[src/rtl/y_run_monitor.sv]
// rtl/y_run_monitor.sv - rising-edge, run-length and threshold monitor for a 1-bit stream
module y_run_monitor #(
  parameter int CNT_W = 8,
  parameter int RUN_W = 4
) (
  input  logic             clk_i,
  input  logic             rst_i,
  input  logic             y_i,
  input  logic             clr_i,
  input  logic [CNT_W-1:0] thresh_i,
  output logic             rise_out,
  output logic [CNT_W-1:0] pulse_cnt_out,
  output logic [RUN_W-1:0] run_len_out,
  output logic [RUN_W-1:0] max_run_out,
  output logic             hit_out
);

  typedef enum logic {S_LOW = 1'b0, S_HIGH = 1'b1} state_t;

  localparam logic [CNT_W-1:0] CNT_MAX = {CNT_W{1'b1}};
  localparam logic [RUN_W-1:0] RUN_MAX = {RUN_W{1'b1}};

  state_t           state_q, state_d;
  logic             rise_q, rise_d;
  logic [CNT_W-1:0] cnt_q, cnt_d, cnt_base;
  logic [RUN_W-1:0] run_q, run_d;
  logic [RUN_W-1:0] max_q, max_d, max_base;
  logic             hit_q, hit_d, hit_base;

  always_ff @(posedge clk_i) begin
    if (!rst_i) begin
      state_q <= S_LOW;
      rise_q  <= 1'b0;
      cnt_q   <= '0;
      run_q   <= '0;
      max_q   <= '0;
      hit_q   <= 1'b0;
    end else begin
      state_q <= state_d;
      rise_q  <= rise_d;
      cnt_q   <= cnt_d;
      run_q   <= run_d;
      max_q   <= max_d;
      hit_q   <= hit_d;
    end
  end

  always_comb begin
    // Clear zeroes the statistics first; this cycle's event then lands on the zeroed values.
    cnt_base = clr_i ? '0 : cnt_q;
    max_base = clr_i ? '0 : max_q;
    hit_base = clr_i ? 1'b0 : hit_q;

    state_d = state_q;
    rise_d  = 1'b0;
    cnt_d   = cnt_base;
    run_d   = run_q;
    max_d   = max_base;
    hit_d   = hit_base;

    case (state_q)
      S_LOW: begin
        if (y_i) begin
          state_d = S_HIGH;
          rise_d  = 1'b1;
          cnt_d   = (cnt_base == CNT_MAX) ? cnt_base : cnt_base + CNT_W'(1);
          run_d   = RUN_W'(1);
        end else begin
          run_d = '0;
        end
      end
      S_HIGH: begin
        if (y_i) begin
          run_d = (run_q == RUN_MAX) ? run_q : run_q + RUN_W'(1);
        end else begin
          state_d = S_LOW;
          max_d   = (run_q > max_base) ? run_q : max_base;
          run_d   = '0;
        end
      end
      default: state_d = S_LOW;
    endcase

    // Only a rise updates the count, so only a rise can reach the threshold.
    if (rise_d && (thresh_i != '0) && (cnt_d == thresh_i)) begin
      hit_d = 1'b1;
    end
  end

  assign rise_out      = rise_q;
  assign pulse_cnt_out = cnt_q;
  assign run_len_out   = run_q;
  assign max_run_out   = max_q;
  assign hit_out       = hit_q;

endmodule

[config.mk]
export PLATFORM = ihp-sg13g2
export DESIGN_NAME = y_run_monitor
export DESIGN_NICKNAME = d
export VERILOG_FILES = /design/src/rtl/y_run_monitor.sv
export SDC_FILE = /design/constraint.sdc
export NUM_CORES = 1
export LEC_CHECK = 0
export BUFFER_PORTS_ARGS = -buffer_cell sg13g2_buf_2
export CORE_UTILIZATION = 51
export DETAILED_ROUTE_END_ITERATION = 8
export PLACE_DENSITY = 0.78
export SETUP_SLACK_MARGIN = 0.4
export SLEW_MARGIN = 20
export SYNTH_ARGS = -nofsm -noshare
export SYNTH_HDL_FRONTEND = slang
export SYNTH_SLANG_ARGS = --single-unit
[constraint.sdc]
create_clock -name clk_i -period 1.1 [get_ports clk_i]
set_input_delay 0.165 -clock clk_i [delete_from_list [all_inputs] [get_ports clk_i]]
set_output_delay 0.165 -clock clk_i [all_outputs]
set_load 0.02 [all_outputs]
==> reports/metrics.cfg, run 1 <==
[logic_synthesis]
synthDistinctLibCells=32
netlist_area_um2=2495
synth_cells=182
synth-seq-area-share_pct=37.31
avgSynthCellArea_um2=13.71
yosysWarnings=1
synth.ff_latch_count=19

[placed_design]
io_buffers=29
hpwl_mm=5.213
gp_congestion=0.4944
place_area_um2=3237

[power_and_ir_drop]
total_power_mw=1.567
pwr-share-seq_pct=60.8
powerDensity_nw_per_um2=349.7
p_comb_share_pct=12.9
p_sw_mw=0.3444
swShare_pct=21.98
clkPwrFrac_pct=26.3
peakVddDrop_uv=4452
leakagePower_nw=82.38
power.internal_mw=1.223

[sta]
hold_viol=0
max_clock_freq_ghz=0.6857
fanout_violations=0
setup_ws_ns=-0.3583
max-slew-margin-rel_pct=90.54
min_period_over_period_pct=132.6
worstMarginPinSlew_ns=0.2373
grt_setup_unrepaired=yes
final_max_slew_viol_count=0
skew_ns=0.008029
min_period_ns=1.458
setup_violations=11

[setup_path]
r2r_cells=7
timing.rr.end=hit_out
r2r_slack_ns=-0.36
path_buf_inv=1
worstPathRequired_ns=1.17
crit_type=reg2reg
path_cells=nand4_1, buf_2, nor3_2, xor2_1, a22oi_1, nand4_1, o21ai_1
cp.arrival_ns=1.53
crit_path_top_delay_cell=dfrbpq_2
r2r-start=pulse_cnt_out[1]
max_stage_delay_ns=0.23
cp-start-kind=register
path_common_cell=nand4_1
cpLargestDelayFamily=simple AND/OR/NAND/NOR gates
critPathCaptureType=register
worst-path-max-fanout=3

[run_status]
status=finished, violations left
violations=setup timing

[routing]
viasPerCell=7.172
drt_iter0_drc=361
wl_per_cell_um=33.24
drt-total-wl_mm=10.60
vias=2288
drc=0
wl_metal2_mm=4.593
dr_wl_metal3_mm=3.726
route.metal4.wl_mm=2.260
ant_nets=0
dr.pass1.iters=5

[grt]
antenna_found_initial=0
grt_pass1_wl_mm=12.85
first_global_vias=1838
track_usage_pct=10.88
grt_max_degree=9
grt_remaining_overflow=0

[die]
die_h_um=104.9
nWellTaps=0
rows=18
core_region_area_um2=4736
die_area_um2=11010
start_util_pct=52.68
die_w_um=104.9
ios=30

[cts]
cts_tree=done
cts-buffers-inserted=5
root_buffer=buf_4
cts_sinks=19
path_clk_slew_ns=0.05
ctsHtreeMaxLevel=2
clk_latency_ns=0.20
cts_buffer_depth=2

[final_layout]
drive_gt1_share_pct=35.74
final_area_um2=4482
area_delta_synth_final_pct=79.64
nets=330
fin_util_pct=94.64
diodes=0

[worst_hold_path]
hold_start=rst_i
hp-class=in2reg
min_path_cells=3
hold_path_end=pulse_cnt_out[3]

[flow_run]
cap_violations=0

## cells in the final DEF, fill, tap and decap left out, drive strengths merged
cell type  count
and3           3
a221oi         7
or2            1
tiehi         19
or3            1
a21oi         15
nand3          7
a22oi          6
nand3b         3
nor3          12
nor2          16
and4           1
nand4          7
a21o           3
o21ai         12
dfrbpq        19
buf          123
or4            1
nand2         16
xor2           1
nor2b          9
and2           7
nand2b         8
xnor2          1
nor4           5
inv           16
## repair_timing
item	CTS	global route
pin swaps	22	16
resized for setup	60	40
endpoints found under the setup margin	26	32
hold buffers	0	0
setup buffers	26	10
## power groups by stage
stage | clock network [mW] | registers [mW] | logic [mW]
2_1_floorplan | 0 | 0.968 | 0.0716
3_3_place_gp | 0 | 0.963 | 0.133
3_5_place_dp | 0 | 0.963 | 0.138
4_1_cts | 0.357 | 0.952 | 0.159
5_1_grt | 0.429 | 0.953 | 0.213
6_report | 0.413 | 0.952 | 0.202
## worst max-delay path by stage
stage                           startpoint      end  slack [ns]  cells past startpoint
after global routing      pulse_cnt_out[1]  hit_out       -0.40                      8
after global placement               clr_i  hit_out       -0.13                      7
after floorplan           pulse_cnt_out[3]  hit_out       -0.11                      6
after detailed placement  pulse_cnt_out[2]  hit_out       -0.22                      7
after CTS                 pulse_cnt_out[1]  hit_out       -0.13                      8
final                     pulse_cnt_out[1]  hit_out       -0.36                      7
## metrics by stage
stage / setup TNS (ns) / setup WS (ns) / hold slack (ns) / std cells
global placement: -0.3386 / -0.1288 / 0.2941 / 275
floorplan: -0.1149 / -0.1089 / 0.2704 / 200
CTS: -0.2378 / -0.1254 / 0.2510 / 309
detailed placement: -0.7431 / -0.2186 / 0.2959 / 275
global route: -2.057 / -0.3979 / 0.2555 / 319
finish: -1.699 / -0.3583 / 0.2570 / 319
## worst register-to-register path, stage by stage, from the launching register on
cell,delay (ns)
dfrbpq_2,0.23
nand4_1,0.17
buf_2,0.14
nor3_2,0.12
xor2_1,0.14
a22oi_1,0.17
nand4_1,0.22
o21ai_1,0.13
## flip-flops by register name, indices dropped and copies added (netlist names)
signal	count
pulse_cnt_out	8
max_run_out	4
run_len_out	4
hit_out	1
state_q	1
rise_out	1
## cell type report
cell class	instances	area [um^2]
clock buffers	7	87.09
clock inverters	1	5.443
fillers	80	254.0
inverters	15	87.09
multi-input cells	142	1515
flip-flops and latches	19	959.8
tie cells	19	137.9
repair buffers	116	1689
## cell families (layout without fill, tap and decap cells)
family,count (synthesis),after routing,synth area share (%)
DFF,19,19,37.31
xor gates and xnor gates,2,2,1.164
and+or+nand+nor,97,97,36.73
buffers and inverters,20,139,6.255
AOI/OAI and AO/OA,43,43,18.25
other,1,19,0.2909
## per-layer routing
layer | up-vias | GRT usage [%] | share of wire [%]
Metal5 | - | 0 | 0.21
Metal3 | 302 | 12.83 | 35
Metal1 | 922 | - | -
Metal2 | 1054 | 29.94 | 43
Metal4 | 10 | 3.530 | 21
## synthesized netlist by cell type
cell type | n | area (um^2)
nand3_1 | 7 | 63.50
inv_1 | 15 | 81.65
a21o_1 | 3 | 38.10
tiehi | 1 | 7.258
o21ai_1 | 12 | 108.9
nand2b_1 | 7 | 63.50
nor4_2 | 2 | 43.55
a221oi_1 | 7 | 101.6
nand2b_2 | 1 | 14.52
dfrbpq_1 | 19 | 930.8
xor2_1 | 1 | 14.52
a21oi_1 | 14 | 127.0
nor2_1 | 16 | 116.1
buf_8 | 1 | 23.59
and3_1 | 3 | 38.10
and4_1 | 1 | 14.52
a21oi_2 | 1 | 14.52
and2_1 | 7 | 63.50
a22oi_1 | 6 | 65.09
or4_1 | 1 | 14.52
or2_2 | 1 | 10.89
nor3_2 | 1 | 16.33
buf_1 | 1 | 7.258
xnor2_1 | 1 | 14.52
or3_1 | 1 | 12.70
nor3_1 | 11 | 99.79
nand2_1 | 16 | 116.1
nor2b_1 | 9 | 81.65
nand3b_1 | 3 | 38.10
nand4_1 | 7 | 76.20
buf_4 | 3 | 43.55
nor4_1 | 3 | 32.66
Note: power is estimated with default switching activity, not from simulation.
==> run 2: changes to the inputs <==
--- a/config.mk
+++ b/config.mk
@@ -14,3 +14,4 @@
 export SYNTH_ARGS = -nofsm -noshare
 export SYNTH_HDL_FRONTEND = slang
 export SYNTH_SLANG_ARGS = --single-unit
+export TNS_END_PERCENT = 10
==> reports/metrics.cfg, run 2 (same netlist as run 1, synthesis figures left out) <==
[die]
die_h_um=104.9  ; unchanged
start_util_pct=52.68  ; unchanged
die_w_um=104.9  ; unchanged
core_region_area_um2=4736  ; unchanged
rows=18  ; unchanged
ios=30  ; unchanged
nWellTaps=0  ; unchanged
die_area_um2=11010  ; unchanged

[grt]
antenna_found_initial=0  ; unchanged
first_global_vias=1632  ; -11%
grt_max_degree=9  ; unchanged
grt_remaining_overflow=0  ; unchanged
track_usage_pct=8.374  ; -2.5 points
grt_pass1_wl_mm=10.09  ; -21%

[routing]
dr.pass1.iters=4  ; -1
ant_nets=0  ; unchanged
viasPerCell=5.983  ; -17%
vias=1795  ; -22%
drc=0  ; unchanged
wl_per_cell_um=23.03  ; -31%
drt_iter0_drc=159  ; -56%
drt-total-wl_mm=6.908  ; -35%

[sta]
max-slew-margin-rel_pct=91.39  ; +0.86 points
fanout_violations=0  ; unchanged
setup_ws_ns=-0.1902  ; +0.1680 ns
worstMarginPinSlew_ns=0.2158  ; -0.02145 ns
grt_setup_unrepaired=yes
min_period_ns=1.290  ; -0.1680 ns
skew_ns=0.007230  ; -0.0007985 ns
hold_ws_ns=0.2709  ; +0.01390 ns
max_clock_freq_ghz=0.7751  ; +13%
tns_ns=-0.3360  ; +1.363 ns
hold_viol=0  ; unchanged
min_period_over_period_pct=117.3  ; -15 points
setup_violations=2  ; -9
final_max_slew_viol_count=0  ; unchanged

[placed_design]
place_inst=281  ; +2.2%
gp_congestion=0.5208  ; +5.3%
pre_cts_ws_ns=-0.1162  ; +0.1024 ns
hpwl_mm=4.530  ; -13%
place_area_um2=3273  ; +1.1%
io_buffers=29  ; unchanged

[power_and_ir_drop]
powerDensity_nw_per_um2=375.6  ; +7.4%
total_power_mw=1.472  ; -6.1%
leakagePower_nw=87.49  ; +6.2%
peakVddDrop_uv=3105  ; -30%

[setup_path]
worstPathRequired_ns=1.15  ; -0.02 ns
worst-path-max-fanout=6  ; +3
cp.arrival_ns=1.35  ; -0.18 ns
cp-start-kind=register
crit_type=reg2reg
critPathCaptureType=register

[cts]
cts_sinks=19  ; unchanged
cts_buffer_depth=2  ; unchanged
cts-buffers-inserted=5  ; unchanged
ctsHtreeMaxLevel=2  ; unchanged
root_buffer=buf_4
clk_latency_ns=0.19  ; about the same
cts_tree=done
path_clk_slew_ns=0.04  ; about the same

[final_layout]
fin_util_pct=82.76  ; -12 points
area_delta_synth_final_pct=57.09
diodes=0  ; unchanged
nets=311  ; -5.8%
finalNonFillerCells=300  ; -6.0%
n_fill_cell=179  ; +120%
final_area_um2=3919  ; -13%
multiInputGateArea_um2=1453  ; -4.1%
largest_reg_flops=8  ; unchanged
final_common_cell=buf_1
final_cell_mix=buf_1 (48), buf_2 (31), tiehi (19)
drive_gt1_share_pct=28.33  ; -7.4 points
regArea_um2=950.7  ; -0.95%

[run_status]
violations=setup timing
status=finished, violations left

[flow_run]
cap_violations=0  ; unchanged

[worst_hold_path]
hp-class=in2reg

run 2: cell types whose count changed in the layout (fill, tap and decap cells not counted), moves of 5 or more:
cell      delta
buf_8        -8
a21oi_1      +5
buf_1        -6
dfrbpq_1     +5
buf_16       -6
dfrbpq_2     -5
a21oi_2      -5
run 2: area by class of cell:
| class | count | area share (%) |
|---|---|---|
| clock buffer | 7 | 2.222 |
| timing repair buffer | 97 | 30.60 |
| multi-input combinational | 142 | 37.08 |
| sequential | 19 | 24.26 |
| inverter | 15 | 2.176 |
| tie | 19 | 3.519 |
| clock inverter | 1 | 0.1389 |
run 2: timing repair:
item                       CTS  global route
setup buffers                6             5
setup endpoints to repair   31            34
pin swaps                   21            18
resized for setup           34            23
hold buffers                 0             0
run 2: where the power goes:
| part | switching, mW | internal, mW |
|---|---|---|
| combinational | 0.0913 | 0.0707 |
| clock | 0.167 | 0.190 |
| sequential | 0.00677 | 0.946 |
| total | 0.265 | 1.21 |
run 2: final timing paths:
kind	start	end	slack, ns	cells past startpoint
worst min-delay path	rst_i	pulse_cnt_out[6]	0.27	4
worst max-delay path	state_q	hit_out	-0.19	7
worst min register to register	max_run_out[0]	max_run_out[0]	0.32	2
worst max register to register	state_q	hit_out	-0.19	7
run 2: worst max-delay path, stage by stage, from the launching register on:
cell,delay (ns)
dfrbpq_2,0.20
nand3b_1,0.16
nor3_2,0.23
buf_1,0.13
a21oi_2,0.03
a221oi_1,0.12
nand4_1,0.15
o21ai_1,0.13
run 2: metal layers:
layer / global-route usage, % / vias to the layer above / wire length, um
Metal5: 0 / - / 8
Metal4: 0.3128 / 2 / 754
Metal3: 11.89 / 117 / 2639
Metal2: 22.74 / 796 / 3506
Metal1: - / 880 / -
==> run 3: changes to the inputs <==
--- a/config.mk
+++ b/config.mk
@@ -5,10 +5,11 @@
 export SDC_FILE = /design/constraint.sdc
 export NUM_CORES = 1
 export LEC_CHECK = 0
+export ABC_AREA = 1
 export BUFFER_PORTS_ARGS = -buffer_cell sg13g2_buf_2
-export CORE_UTILIZATION = 51
+export CORE_UTILIZATION = 49
 export DETAILED_ROUTE_END_ITERATION = 8
-export PLACE_DENSITY = 0.78
+export PLACE_DENSITY = 0.77
 export SETUP_SLACK_MARGIN = 0.4
 export SLEW_MARGIN = 20
 export SYNTH_ARGS = -nofsm -noshare
==> reports/metrics.cfg, run 3 <==
[die]
nWellTaps=0  ; unchanged
die_h_um=101.0  ; -3.7%
die_w_um=101.0  ; -3.7%
ios=30  ; unchanged
rows=17  ; -1
core_region_area_um2=4226  ; -11%
start_util_pct=50.58  ; -2.1 points
die_area_um2=10210  ; -7.3%

[logic_synthesis]
yosysMostFrequentCell=nand2_1
synth_top_cell_area_share_pct=43.55  ; +6.2 points
yosysWarnings=1  ; unchanged
netlist_area_um2=2137  ; -14%
synth-seq-area-share_pct=43.55  ; +6.2 points
synth_area_leaders=dfrbpq_1 (44%), nand2_1 (14%), a21oi_1 (7.6%)
synthDistinctLibCells=24  ; -25%
synth.ff_latch_count=19  ; unchanged
synth_ff_type=dfrbpq_1
avgSynthCellArea_um2=12.95  ; -5.5%
synth_area_leader_cell=dfrbpq_1
synth_common_cells=nand2_1 (40), dfrbpq_1 (19), a21oi_1 (18), inv_1 (18), nor2_1 (18)
synth_cells=165  ; -9.3%

[cts]
cts_sinks=19  ; unchanged
cts-buffers-inserted=5  ; unchanged
ctsHtreeMaxLevel=2  ; unchanged
root_buffer=buf_2
cts_tree=done
path_clk_slew_ns=0.08  ; +0.04 ns
cts_buffer_depth=2  ; unchanged
clk_latency_ns=0.21  ; +0.02 ns

[sta]
setup_ws_ns=-0.1723  ; +0.01793 ns
min_period_over_period_pct=115.7  ; -1.6 points
fanout_violations=0  ; unchanged
worstMarginPinSlew_ns=0.1818  ; -0.03407 ns
setup_violations=2  ; unchanged
hold_ws_ns=0.1663  ; -0.1046 ns
min_period_ns=1.272  ; -0.01793 ns
skew_ns=0.01691  ; +0.009684 ns
grt_setup_unrepaired=yes
hold_viol=0  ; unchanged
max-slew-margin-rel_pct=92.75  ; +1.4 points
final_max_slew_viol_count=0  ; unchanged
max_clock_freq_ghz=0.7860  ; +1.4%

[worst_hold_path]
hold_path_end=max_run_out[1]
hold_start=rst_i
min_path_cells=3  ; -1
hp-class=in2reg

[grt]
grt_remaining_overflow=0  ; unchanged
first_global_vias=1391  ; -15%
track_usage_pct=7.954  ; -0.42 points
antenna_found_initial=0  ; unchanged
grt_max_degree=9  ; unchanged
grt_pass1_wl_mm=8.899  ; -12%

[routing]
viasPerCell=5.613  ; -6.2%
drt-total-wl_mm=5.932  ; -14%
ant_nets=0  ; unchanged
drc=0  ; unchanged
wl_per_cell_um=22.73  ; -1.3%
topRoutingLayerUsed=Metal5
drt_iter0_drc=161  ; +1.3%
route.metal4.wl_um=567  ; -25%
wl_metal2_mm=3.122  ; -11%
vias=1465  ; -18%
dr_wl_metal3_mm=2.226  ; -16%
dr.pass1.iters=4  ; unchanged

[setup_path]
path_cells=inv_4, nand2_2, nor2_2, inv_2, o21ai_1, nand2_1, nand2_1, nand2_1, nor2_1, nand3_1, a21oi_1
worst-path-max-fanout=6  ; unchanged
crit_type=reg2reg
crit_path_top_delay_cell=dfrbpq_2
max_stage_delay_ns=0.21  ; -0.02 ns
cp.arrival_ns=1.36  ; about the same
cp-start-kind=register
worstPathRequired_ns=1.19  ; +0.04 ns
critPathCaptureType=register
r2r-start=state_q
timing.rr.end=hit_out
r2r_slack_ns=-0.17  ; +0.02 ns
path_common_cell=nand2_1
r2r_cells=11  ; +4

[placed_design]
io_buffers=29  ; unchanged
place_area_um2=2796  ; -15%
hpwl_mm=3.978  ; -12%
pre_cts_ws_ns=-0.1811  ; -0.06492 ns
gp_congestion=0.4920  ; -5.5%

[flow_run]
cap_violations=0  ; unchanged

[final_layout]
final_area_um2=3502  ; -11%
area_delta_synth_final_pct=63.84
final_cell_mix=buf_1 (33), nand2_1 (30), buf_2 (22)
final_common_cell=buf_1
largest_reg_flops=8  ; unchanged
fin_util_pct=82.87  ; +0.11 points
nets=272  ; -13%
diodes=0  ; unchanged
drive_gt1_share_pct=39.08  ; +11 points
n_fill_cell=159  ; -11%

[power_and_ir_drop]
leakagePower_nw=81.44  ; -6.9%
total_power_mw=1.392  ; -5.5%
peakVddDrop_uv=3068  ; -1.2%
powerDensity_nw_per_um2=397.4  ; +5.8%

[run_status]
violations=setup timing
status=finished, violations left

[run 3: what timing repair did]
item                       4_1_cts  5_1_grt
hold buffers                     0        0
pin swaps                       19       13
cloned                           0        0
setup endpoints to repair       28       32
setup buffers                    3        4
gates resized for setup         60       15
[run 3: final cells by class]
type | count | area (um^2) | share of cell area, %
sequential | 19 | 961.6 | 27.46
timing repair buffer | 71 | 1031 | 29.43
tie | 19 | 137.9 | 3.938
clock buffer | 7 | 59.88 | 1.710
multi-input combinational | 123 | 1174 | 33.52
clock inverter | 1 | 5.443 | 0.1554
inverter | 21 | 132.5 | 3.782
[run 3: through the flow]
| step | setup TNS (ns) | std cells |
|---|---|---|
| after floorplan | 0 | 183 |
| after global placement | -0.2240 | 246 |
| after detailed placement | -0.4663 | 246 |
| after CTS | -0.1387 | 257 |
| after global routing | -0.4587 | 261 |
| final | -0.1836 | 261 |
[run 3: how the worst max path moves through the flow]
stage,start,endpoint
floorplan,state_q,hit_out
CTS,state_q,hit_out
detailed placement,clr_i,hit_out
finish,state_q,hit_out
global placement,clr_i,hit_out
global route,state_q,hit_out
[run 3: routing by layer]
metal	track usage [%]	vias to the layer above
Metal1	-	717
Metal4	1.134	3
Metal5	0	-
Metal2	22.26	671
Metal3	10.30	74
[run 3: critical path: cells and delay by family, from the launching register on]
kind,cells,cell delay (ns)
AND/OR/NAND/NOR,7,0.63
AO/OA/AOI/OAI,2,0.22
flip-flops,1,0.21
buffers and inverters,2,0.12
[run 3: logic make-up after synthesis]
group / share of synthesized area (%)
XOR/XNOR: 2.037
buffers and inverters: 6.112
other: 0.3396
AND/OR/NAND/NOR: 36.42
AO/OA/AOI/OAI: 11.54
flip-flops: 43.55
[run 3: power breakdown]
group / internal [mW] / total (mW) / switching, mW
registers: 0.942 / 0.949 / 0.00686
logic: 0.0728 / 0.152 / 0.0796
clock network: 0.114 / 0.290 / 0.176
total: 1.13 / 1.39 / 0.262
